[src/rtl/mem_arbiter.sv]
// Two-port round-robin arbiter and sequencer for a single-port 32-bit RAM.
// Sub-word stores become a same-cycle read-merge-write; responses follow each grant by one cycle.
module mem_arbiter #(
    parameter int DEPTH = 256,
    parameter int AW    = $clog2(DEPTH)
) (
    input  logic             clk,
    input  logic             rst_ni,
    input  logic [1:0]       req_i,
    input  logic [1:0]       we_i,
    input  logic [1:0][31:0] addr_i,
    input  logic [3:0]       be_i,
    input  logic [31:0]      wdata_i,
    output logic [1:0]       gnt_o,
    output logic [1:0]       rvalid_o,
    output logic [31:0]      rdata_o,
    output logic             err_o,
    output logic [31:0]      mem_addr_o,
    output logic             mem_we_o,
    output logic [31:0]      mem_wdata_o,
    input  logic [31:0]      mem_rdata_i
);

    logic        last_q;
    logic        sel;
    logic        any_gnt;
    logic [31:0] addr;
    logic        is_store;
    logic        out_of_range;
    logic        misaligned;
    logic        fault;
    logic [31:0] merged;
    logic        unused_we0;

    assign unused_we0 = we_i[0];

    // Tie goes to the port that was not granted most recently.
    always_comb begin
        gnt_o = 2'b00;
        if (rst_ni) begin
            case (req_i)
                2'b01:   gnt_o = 2'b01;
                2'b10:   gnt_o = 2'b10;
                2'b11:   gnt_o = last_q ? 2'b01 : 2'b10;
                default: gnt_o = 2'b00;
            endcase
        end
    end

    assign any_gnt  = |gnt_o;
    assign sel      = gnt_o[1];
    assign addr     = sel ? addr_i[1] : addr_i[0];
    assign is_store = sel & we_i[1];

    assign out_of_range = |addr[31:AW+2];
    assign misaligned   = (|addr[1:0]) & (~is_store | (be_i == 4'hF));
    assign fault        = out_of_range | misaligned;

    always_comb begin
        for (int b = 0; b < 4; b++) begin
            merged[8*b +: 8] = be_i[b] ? wdata_i[8*b +: 8] : mem_rdata_i[8*b +: 8];
        end
    end

    always_comb begin
        mem_addr_o  = 32'h0;
        mem_we_o    = 1'b0;
        mem_wdata_o = 32'h0;
        if (any_gnt) begin
            mem_addr_o = {{(32-AW){1'b0}}, addr[AW+1:2]};
            if (is_store && !fault && (be_i != 4'h0)) begin
                mem_we_o    = 1'b1;
                mem_wdata_o = merged;
            end
        end
    end

    always_ff @(posedge clk or negedge rst_ni) begin
        if (!rst_ni) begin
            last_q   <= 1'b1;
            rvalid_o <= 2'b00;
            rdata_o  <= 32'h0;
            err_o    <= 1'b0;
        end else begin
            rvalid_o <= gnt_o;
            if (any_gnt) begin
                last_q  <= sel;
                rdata_o <= fault ? 32'h0 : mem_rdata_i;
                err_o   <= fault;
            end else begin
                err_o   <= 1'b0;
            end
        end
    end

endmodule

[config.mk]
export PLATFORM = asap7
export DESIGN_NAME = mem_arbiter
export DESIGN_NICKNAME = d
export VERILOG_FILES = /design/src/rtl/mem_arbiter.sv
export SDC_FILE = /design/constraint.sdc
export NUM_CORES = 1
export LEC_CHECK = 0
export ABC_AREA = 1
export BUFFER_PORTS_ARGS = -buffer_cell BUFx3_ASAP7_75t_R
export CAP_MARGIN = 20
export CORE_UTILIZATION = 46
export CORNER = BC
export CTS_CLUSTER_SIZE = 40
export DETAILED_ROUTE_END_ITERATION = 8
export GPL_ROUTABILITY_DRIVEN = 0
export HOLD_SLACK_MARGIN = 10.0
export PLACE_DENSITY = 0.83
export SLEW_MARGIN = 20
export SYNTH_ARGS = -nofsm -noshare
export SYNTH_HDL_FRONTEND = slang
export SYNTH_SLANG_ARGS = --single-unit
[constraint.sdc]
# times in ps, capacitances in fF
create_clock -name clk -period 220 [get_ports clk]
set_input_delay 22 -clock clk [delete_from_list [all_inputs] [get_ports clk]]
set_output_delay 22 -clock clk [all_outputs]
set_load 5 [all_outputs]
# After elaboration in Yosys (flattened, before gate mapping)
# Cells that the tools add are included.
# word_totals
output_inout_bits	102
in_bits	138
ff_bits	36
word_cells	35
# classes
reduce_logical	7
bitwise_logic	5
n_eq_ne	4
n_mux	15
# op_table
operator	n
32-bit 2-to-1 mux	4
8-bit 2-to-1 mux	5
22-bit OR reduction	1
2-bit case mux with 3 select lines	1
2-bit == test, second input constant	2
4-bit == test, second input constant	1
2-bit 2-to-1 mux	2
4-bit nonzero test	1
2-bit OR reduction	2
1-bit 2-to-1 mux	3
1-bit AND	2
2-bit by 1-bit == test with 1-bit output, second input constant	1
1-bit logical AND	2
1-bit OR	2
1-bit zero test	1
1-bit NOT	1

# Longest topological paths before layout
# Gate-level depths: netlist of run 1.
# depth
word_depth	13
ltp_mapped	11
ltp_nobuf	9

# Least setup slack after synthesis of run 1
# OpenSTA, ideal clock, no wires.
# synth_timing
kind	reg2out
from	register last_q
to	output port mem_wdata_o[10]
stages_incl_launch_ff	12
required_time_ps	198.0
path_buffers	2
t_arrival_ps	199.0
path_slack_ps	-1.0
path_cell_list	DFFASRHQNx1 INVx2 NAND2x2 NAND2x2 BUFx6f NAND2x2 NAND2x2 NAND2x2 NOR2x2 NAND3x2 BUFx12f NOR2x2
# synth_via
elab_chain_cells	13
word_cells_on_any_way	17
cone_classes	mux (6); bitwise (5); reduce/logical (6)
# synth_rtl
element	line_no	source
from (decl)	24	logic last_q;
from (signal assigned)	87	last_q <= sel;
2-bit 2-to-1 mux *	44	2'b11: gnt_o = last_q ? 2'b01 : 2'b10;
2-bit case mux with 3 select lines *	41	case (req_i)
2-bit 2-to-1 mux *	40	if (rst_ni) begin
1-bit AND	53	assign is_store = sel & we_i[1];
1-bit NOT	56	assign misaligned = (|addr[1:0]) & (~is_store | (be_i == 4'hF));
1-bit OR	56	
1-bit AND	56	
1-bit OR	57	assign fault = out_of_range | misaligned;
1-bit zero test	71	if (is_store && !fault && (be_i != 4'h0)) begin
1-bit logical AND (2 in series)	71	
32-bit 2-to-1 mux	71	
32-bit 2-to-1 mux *	69	if (any_gnt) begin
to (decl)	20	output logic [31:0] mem_wdata_o,
# Mark *: on every way between the ends. The rest lies on a longest branch, timed or not.

# Worst setup path after layout of run 1
# layout_timing
from	register last_q
to	output port mem_wdata_o[4]
# The elaborated chain is that of the path after synthesis.

==> run summary, run 1 <==
Ports = 240
Pleak = 48.9 nW
Post-Route WL = 1320 µm
VDD IR max = 3430 µV
total track usage = 10.4%
port bufs = 214
number of diodes = 0
period utilization = 125%
worst path bufs/invs = 5
CP dominant cell by count = NOR2x2
Initial Utilization = 47.1%
Avg Synthesized Cell Area = 0.115 µm²
clock-pin slew on the worst setup and hold paths = 26 ps
CP top delay family = buffers and inverters
total clock buffers created by CTS = 5
number of global-route vias before repair = 4939
area leader, netlist = DFFASRHQNx1
Arr. time, crit path = 252 ps
Synth cell types = 25
worst r2r dst = err_o$_DFF_PN0_
Yosys reg bits = 36
RSZ-0062 raised after global routing = true
clk buf depth = 2
power per cell area = 9500 nW/µm²
CTS Sinks = 36
htree depth = 2
Max stage delay on crit path = 55 ps
Post-Syn Area = 50.4 µm²
Die Height = 12.5 µm
DRC Markers = 0
flop-to-flop setup slack = 6 ps
crit end category = output pin
main area contributors after synthesis = DFFASRHQNx1 27%, OA21x2 14%, NAND2x1 14%
Die X = 12.5 µm
Worst-Skew Late Latency = 38 ps
crit path capture = mem_wdata_o[4]
storage element area = 13.6 µm²
CP Cell Sequence = INVx2, NAND2x2, BUFx3, AOI21x1, NOR2x1, NOR2x2, NOR2x2, NAND3x2, BUFx6f, BUFx6f, NOR2x2, BUFx3
Worst R2R Start = last_q$_DFFE_PN1P_
Worst Reg-to-Reg Cells = 11
placed cells = 763
worst-path fanout max = 5
# nets final = 875
non-filler cells, final = 814
Std-Cell Rows = 38
first-pass GRT wire length = 2120 µm
crit path launch = last_q$_DFFE_PN1P_
total grt overflow = 0
Area growth syn-to-layout = 55.6%
fillers = 540
stages on the worst setup path = 12
data required time of the worst path = 198 ps
ratio of cells with drive above 1 in the final layout = 55.8%
CP startpoint kind = register
Max Clock Skew = 3.45 ps
largest net degree at the start of global routing = 27
CP max-delay cell = DFFASRHQNx1
die area = 155 µm²
fmax = 3.64 GHz
Clock Root Buffer = BUFx2
Min Clock Period, post-route = 274 ps
HPWL after DPL = 1110 µm
Hold Vio Cnt, Final = 0
TritonRoute pass-1 iters = 3
post-route setup slack = -54.4 ps
critical setup path kind = reg2out
commonest cells after routing, fill and taps aside = 211 x BUFx3, 79 x NAND2x1, 68 x OA21x2, 67 x INVx1, 43 x BUFx2
failing checks = negative setup slack
hold depth = 2
Mapped Cells = 438
Final ANT Viol Nets = 0
Yosys top cell area share = 27.1%
routed vias/inst = 5.72
register area share after synthesis = 27.1%
pins over their slew limit = 0
outcome = finished with violations
DRT iter0 DRCs = 56
CORE AREA = 107 µm²
routed vias = 4653
slew margin rel. = 83.2%
Slew @ Worst Pin = 53.8 ps
max cap viols = 0
Multi-input gate area = 29.3 µm²
Min-Delay Path Class = in2reg
CTS tree = done
worst slack at placement = -4.66 ps
endpoints failing setup = 41
WL per Instance = 1.63 µm
commonest non-fill, non-tap cell in the layout = BUFx3
Ys Warns = 1
[per-layer routing]
| metal | GRT usage (%) | up-vias | wire length, µm |
|---|---|---|---|
| M3 | 21.6 | 352 | 626 |
| M4 | 5.76 | 141 | 177 |
| M1 | - | 1853 | - |
| M6 | 0 | 0 | 0 |
| M5 | 3.95 | 0 | 119 |
| M2 | 19.5 | 2307 | 399 |
| M7 | 0 | - | 0 |
[cell type report]
class	instances	area share (%)
Clock inverter	1	0.0929
Multi-Input combinational cell	279	37.3
Sequential cell	36	17.4
Timing Repair Buffer	284	34.1
Clock buffer	7	0.855
Tie cell	60	3.35
Tap cell	76	2.83
Inverter	71	4.03
[cells by family after synthesis]
family	count (synthesis)	synth area share, %
AO/OA/AOI/OAI	114	23.9
buffers and inverters	122	15.0
flip-flops	36	27.1
other	2	0.174
AND/OR/NAND/NOR	164	33.9
[worst min path at each step]
stage | slack [ps] | endpoint | from
floorplan | -4 | last_q$_DFFE_PN1P_ | rst_ni
global placement | 38 | rvalid_o[0]$_DFF_PN0_ | rst_ni
detailed placement | 39 | rvalid_o[0]$_DFF_PN0_ | rst_ni
CTS | 10 | rdata_o[31]$_DFFE_PN0P_ | mem_rdata_i[31]
global route | 12 | rvalid_o[0]$_DFF_PN0_ | req_i[0]
finish | 13 | rvalid_o[0]$_DFF_PN0_ | req_i[0]
[Yosys cell counts (all sizes together)]
master,instances
NOR3,1
AOI21,33
TIEHI,1
AND2,6
NAND2,85
AO21,9
AND4,1
OAI21,3
TIELO,1
INV,71
AND3,1
NOR2,66
OR4,1
DFFASRHQN,36
OA21,68
NAND3,3
BUF,51
OA211,1
[where the power goes]
part | switching (mW) | total, mW | internal, mW | leakage [nW]
sequential | 0.00640 | 0.193 | 0.186 | 3.85
clock | 0.0847 | 0.154 | 0.0697 | 0.538
combinational | 0.206 | 0.398 | 0.192 | 44.5
total | 0.297 | 0.745 | 0.448 | 48.9
[metrics by stage]
stage	power [mW]	setup TNS, ps	hold slack [ps]	util, %	instance area, µm²
final	0.745	-1733	12.8	73.4	78.4
after global routing	0.771	-2042	11.9	73.4	78.4
after CTS	0.740	-1597	10.1	72.1	77.1
after detailed placement	0.573	-81.4	38.7	67.9	72.6
after global placement	0.570	-78.1	38.5	67.9	72.6
after floorplan	0.443	-25.1	-3.79	-	52.9
[registers in the layout, summed over array words and instances, names as in the netlist]
name      count
err_o         1
last_q        1
rdata_o      32
rvalid_o      2
[timing repair]
| action | 4_1_cts | 5_1_grt |
|---|---|---|
| setup buffers | 0 | 3 |
| setup endpoints to repair | 41 | 43 |
| hold buffers | 36 | 1 |
| gates resized for setup | 34 | 23 |
| pin swaps | 1 | 1 |
| endpoints found under the hold margin | 67 | 1 |
| gates cloned | 1 | 2 |
Note: power is estimated with default switching activity, not from simulation.
==> run 2, diff against run 1 <==
--- a/config.mk
+++ b/config.mk
@@ -8,11 +8,13 @@
 export ABC_AREA = 1
 export BUFFER_PORTS_ARGS = -buffer_cell BUFx3_ASAP7_75t_R
 export CAP_MARGIN = 20
+export CORE_MARGIN = 1
 export CORE_UTILIZATION = 46
 export CORNER = BC
 export CTS_CLUSTER_SIZE = 40
 export DETAILED_ROUTE_END_ITERATION = 8
 export GPL_ROUTABILITY_DRIVEN = 0
+export GPL_TIMING_DRIVEN = 0
 export HOLD_SLACK_MARGIN = 10.0
 export PLACE_DENSITY = 0.83
 export SLEW_MARGIN = 20
==> run summary, run 2 (synthesis gave the netlist of run 1 again) <==
outcome = finished with violations
failing checks = negative setup slack
clock-pin slew on the worst setup and hold paths = 24 ps (-2 ps)
Max Clock Skew = 2.52 ps (-0.937 ps)
worst-path fanout max = 5 (unchanged)
HPWL after DPL = 1140 µm (+2.7%)
DRT iter0 DRCs = 45 (-20%)
Pwr Total = 0.746 mW (about the same)
CORE AREA = 107 µm² (unchanged)
RSZ-0062 raised after global routing = true
VDD IR max = 3140 µV (-8.6%)
Min Clock Period, post-route = 272 ps (-2.07 ps)
hold slack = 10.1 ps (-2.63 ps)
# nets final = 902 (+3.1%)
Largest Register = rdata_o
GRT busiest layer = M3
largest net degree at the start of global routing = 37 (+37%)
post-route setup slack = -52.4 ps (+2.07 ps)
crit end category = output pin
total grt overflow = 0 (unchanged)
Area growth syn-to-layout = 61.6%
routed vias/inst = 5.68 (-0.70%)
CTS tree = done
fmax = 3.67 GHz (+0.76%)
endpoints failing setup = 41 (unchanged)
storage element area = 13.6 µm² (unchanged)
number of diodes = 0 (unchanged)
htree depth = 2 (unchanged)
placed cell area = 73.5 µm² (+1.2%)
Die X = 12.5 µm (unchanged)
Pleak = 53.9 nW (+10%)
die area = 155 µm² (unchanged)
Die Height = 12.5 µm (unchanged)
Final ANT Viol Nets = 0 (unchanged)
ratio of cells with drive above 1 in the final layout = 57.3% (+1.5 points)
Final Util = 76.2% (+2.8 points)
critical setup path kind = reg2out
max cap viols = 0 (unchanged)
DR WL M4 = 204 µm (+15%)
design area = 81.4 µm² (+3.8%)
non-filler cells, final = 840 (+3.2%)
slew margin rel. = 56.9% (-26 points)
Min-Delay Path Class = in2reg
placed cells = 782 (+2.5%)
period utilization = 124% (-0.94 points)
total clock buffers created by CTS = 5 (unchanged)
Clock Root Buffer = BUFx2
routed vias = 4768 (+2.5%)
Slew @ Worst Pin = 138 ps (+84.0 ps)
DR WL M3 = 679 µm (+8.5%)
CP startpoint kind = register
Arr. time, crit path = 250 ps (-2 ps)
M2 Usage GRT = 21.2% (+1.7 points)
setup tns final = -1855 ps (-121 ps)
fillers = 538 (-0.37%)
WL per Instance = 1.69 µm (+4.2%)
GR M4 Demand/Resource = 6.02% (+0.26 points)
commonest non-fill, non-tap cell in the layout = BUFx3
wire length on M2 = 428 µm (+7.3%)
worst slack at placement = -57.4 ps (-52.7 ps)
pins over their slew limit = 0 (unchanged)
commonest cells after routing, fill and taps aside = 180 x BUFx3, 83 x BUFx2, 78 x NAND2x1, 68 x INVx1, 68 x OA21x2
M3 usage in global routing = 23.2% (+1.7 points)
Hold Vio Cnt, Final = 0 (unchanged)
Std-Cell Rows = 38 (unchanged)
Multi-input gate area = 29.2 µm² (-0.40%)
Ports = 240 (unchanged)
biggest regs = rdata_o: 32 flops, rvalid_o: 2 flops
Post-Route WL = 1420 µm (+7.6%)
clk buf depth = 2 (unchanged)
data required time of the worst path = 198 ps (about the same)
DRC Markers = 0 (unchanged)
port bufs = 210 (-1.9%)
TritonRoute pass-1 iters = 2 (-1)
Worst-Skew Late Latency = 37 ps (about the same)
power per cell area = 9160 nW/µm² (-3.6%)
CTS Sinks = 36 (unchanged)
max FFs per register = 32 (unchanged)
number of global-route vias before repair = 5045 (+2.1%)
total track usage = 11.0% (+0.68 points)
Initial Utilization = 47.1% (unchanged)
first-pass GRT wire length = 2240 µm (+5.3%)
## run 2: cell types whose count changed in the layout (fill, tap and decap cells not counted), sizes merged
cell,previous run,this run
BUF,291,319
INV,72,71
OA211,2,1
## run 2: final timing paths
check / start / end / slack (ps) / cells past startpoint
min in group asynchronous: rst_ni / rvalid_o[1]$_DFF_PN0_ / 15 / 2
max in group asynchronous: rst_ni / last_q$_DFFE_PN1P_ / 155 / 2
min: mem_rdata_i[0] / rdata_o[0]$_DFFE_PN0P_ / 10 / 4
min reg2reg: rdata_o[0]$_DFFE_PN0P_ / rdata_o[0]$_DFFE_PN0P_ / 52 / 3
max reg2reg: last_q$_DFFE_PN1P_ / rdata_o[2]$_DFFE_PN0P_ / 2 / 12
max: last_q$_DFFE_PN1P_ / mem_wdata_o[10] / -52 / 13
## run 2: timing repair
| action | in CTS | in global routing |
|---|---|---|
| endpoints found under the setup margin | 41 | 71 |
| gates resized for setup | 71 | 32 |
| endpoints found under the hold margin | 68 | 0 |
| setup buffers | 9 | 4 |
| pin swaps | 3 | 2 |
| hold buffers | 34 | 0 |
| gates cloned | 3 | 3 |
## run 2: critical path, cell delays in order, from the launching register on
cell and delay (ps):
DFFASRHQNx1 53, INVx2 12, NAND2x2 12, NAND2x2 8
BUFx6f 14, NAND2x2 8, NAND2x2 8, NAND2x2 9
NOR2x2 11, NAND3x2 14, BUFx6f 19, BUFx12f 16
NOR2x2 8, BUFx6f 14
## run 2: cell type report
| type | instances | area share (%) |
|---|---|---|
| inverter | 71 | 3.89 |
| timing repair buffer | 262 | 31.2 |
| sequential | 36 | 16.8 |
| tap | 76 | 2.72 |
| buffer | 50 | 5.53 |
| clock buffer | 7 | 0.824 |
| multi-input combinational | 278 | 35.8 |
| tie | 60 | 3.22 |
## run 2: power breakdown
| part | switching [mW] | internal, mW | total [mW] |
|---|---|---|---|
| registers | 0.00640 | 0.187 | 0.193 |
| clock network | 0.0797 | 0.0671 | 0.147 |
| logic | 0.209 | 0.197 | 0.406 |
## run 2: per-layer routing
layer / vias to the layer above / share of wire (%)
M2: 2366 / 30
M6: 0 / 0
M7: - / 0
M5: 0 / 7.8
M3: 364 / 48
M4: 135 / 14
M1: 1903 / -
==> run 3, diff against run 2 <==
==> constraint.sdc (replaced) <==
# times in ps, capacitances in fF
create_clock -name clk -period 220 [get_ports clk]
set_input_delay 44 -clock clk [delete_from_list [all_inputs] [get_ports clk]]
set_output_delay 44 -clock clk [all_outputs]
set_load 5 [all_outputs]
==> run summary, run 3 (synthesis gave the netlist of run 1 again) <==
TritonRoute pass-1 iters = 2 (unchanged)
largest net degree at the start of global routing = 41 (+11%)
Min-Delay Path Class = in2async
outcome = finished with violations
Initial Utilization = 47.1% (unchanged)
worst r2r dst = rdata_o[14]$_DFFE_PN0P_
M2 Usage GRT = 20.7% (-0.51 points)
Worst-Skew Late Latency = 38 ps (about the same)
ratio of cells with drive above 1 in the final layout = 55.5% (-1.8 points)
Worst Reg-to-Reg Cells = 12 (unchanged)
placed cell area = 73.5 µm² (about the same)
power per cell area = 9370 nW/µm² (+2.3%)
CORE AREA = 107 µm² (unchanged)
max FFs per register = 32 (unchanged)
Pleak = 51.1 nW (-5.2%)
M3 usage in global routing = 22.2% (-1.0 points)
Final ANT Viol Nets = 0 (unchanged)
hold slack = 16.4 ps (+6.29 ps)
crit path launch = last_q$_DFFE_PN1P_
Area growth syn-to-layout = 56.3%
clk buf depth = 2 (unchanged)
RSZ-0062 raised after global routing = true
routed vias/inst = 5.80 (+2.2%)
Arr. time, crit path = 255 ps (+4 ps)
max cap viols = 0 (unchanged)
total track usage = 10.8% (-0.22 points)
period utilization = 136% (+12 points)
DRT iter0 DRCs = 66 (+47%)
Clock Root Buffer = BUFx2
design area = 78.8 µm² (-3.3%)
routed vias = 4694 (-1.6%)
data required time of the worst path = 176 ps (-22 ps)
Die X = 12.5 µm (unchanged)
failing checks = negative setup slack
critical setup path kind = reg2out
htree depth = 2 (unchanged)
pins over their slew limit = 0 (unchanged)
CTS Sinks = 36 (unchanged)
DR WL M3 = 670 µm (-1.3%)
Std-Cell Rows = 38 (unchanged)
Largest Register = rdata_o
CTS tree = done
Slew @ Worst Pin = 77.8 ps (-60.0 ps)
WL per Instance = 1.74 µm (+2.5%)
fmax = 3.35 GHz (-8.8%)
endpoints failing setup = 42 (+2.4%)
die area = 155 µm² (unchanged)
number of global-route vias before repair = 4815 (-4.6%)
setup tns final = -2758 ps (-903 ps)
slew margin rel. = 75.7% (+19 points)
# nets final = 871 (-3.4%)
crit path capture = mem_wdata_o[25]
GRT busiest layer = M3
Worst R2R Start = last_q$_DFFE_PN1P_
clock-pin slew on the worst setup and hold paths = 25 ps (about the same)
wire length on M2 = 418 µm (-2.3%)
total grt overflow = 0 (unchanged)
Hold Vio Cnt, Final = 0 (unchanged)
Max Clock Skew = 2.97 ps (+0.450 ps)
flop-to-flop setup slack = 2 ps (about the same)
total clock buffers created by CTS = 5 (unchanged)
number of diodes = 0 (unchanged)
Ports = 240 (unchanged)
biggest regs = rdata_o: 32 flops, rvalid_o: 2 flops
commonest cells after routing, fill and taps aside = 186 x BUFx3, 78 x NAND2x1, 68 x INVx1, 68 x OA21x2, 52 x BUFx2
VDD IR max = 4340 µV (+39%)
HPWL after DPL = 1170 µm (+2.5%)
crit end category = output pin
Die Height = 12.5 µm (unchanged)
Min Clock Period, post-route = 299 ps (+26.2 ps)
port bufs = 210 (unchanged)
Post-Route WL = 1410 µm (-1.3%)
post-route setup slack = -78.6 ps (-26.2 ps)
first-pass GRT wire length = 2160 µm (-3.6%)
worst-path fanout max = 6 (+1)
GR M4 Demand/Resource = 5.81% (-0.21 points)
CP startpoint kind = register
DRC Markers = 0 (unchanged)
commonest non-fill, non-tap cell in the layout = BUFx3
DR WL M4 = 187 µm (-8.3%)
-- run 3: worst max-delay path, stage by stage (launching register included) --
cell	delay, ps
DFFASRHQNx1	49
BUFx3	19
NOR2x2	9
NOR2x2	14
NAND2x1	16
NAND2x2	8
NAND2x2	10
NOR2x2	12
NAND3x2	14
BUFx6f	19
BUFx12f	15
NOR2x2	9
BUFx6f	14
-- run 3: cell type report --
cell class,instances,area (µm²)
buffer,50,4.33
clock buffer,7,0.671
fill,586,28.2
inverter,71,3.16
multi-input combinational,278,29.2
sequential,36,13.6
tap,76,2.22
tie,60,2.62
timing repair buffer,231,22.9
-- run 3: where the power goes --
part | switching [mW] | internal (mW)
registers | 0.00586 | 0.186
logic | 0.207 | 0.189
clock network | 0.0824 | 0.0672
total | 0.295 | 0.443
-- run 3: worst min-delay path by stage --
stage | startpoint | to | slack (ps) | depth (start not counted)
floorplan | rst_ni | last_q$_DFFE_PN1P_ | 18 | 0
global placement | rdata_o[1]$_DFFE_PN0P_ | rdata_o[1]$_DFFE_PN0P_ | 50 | 3
detailed placement | rdata_o[1]$_DFFE_PN0P_ | rdata_o[1]$_DFFE_PN0P_ | 51 | 3
CTS | rst_ni | rvalid_o[0]$_DFF_PN0_ | 11 | 1
global route | rst_ni | rdata_o[4]$_DFFE_PN0P_ | 16 | 2
finish | rst_ni | rdata_o[22]$_DFFE_PN0P_ | 16 | 2
-- run 3: metal layers --
| metal | share of wire [%] | vias to the layer above |
|---|---|---|
| M1 | - | 1841 |
| M2 | 30 | 2359 |
| M3 | 48 | 349 |
| M4 | 13 | 145 |
| M5 | 9.1 | 0 |
| M6 | 0 | 0 |
| M7 | 0 | - |
-- run 3: stage by stage --
stage          util, %  power [mW]  std cells  setup WS, ps
6_report          73.7       0.738        809         -78.6
5_1_grt           73.7       0.759        809         -88.5
3_5_place_dp      68.8       0.578        782          -101
4_1_cts           73.3       0.734        804         -80.2
3_3_place_gp      68.8       0.574        782         -97.6
2_1_floorplan        -       0.443        496         -23.0
-- run 3: what timing repair did --
| action | in CTS | in global routing |
|---|---|---|
| setup buffers | 12 | 2 |
| pin swaps | 5 | 3 |
| endpoints found under the hold margin | 0 | 10 |
| gates cloned | 4 | 0 |
| gates resized for setup | 88 | 0 |
| hold buffers | 0 | 3 |
| endpoints found under the setup margin | 44 | 72 |
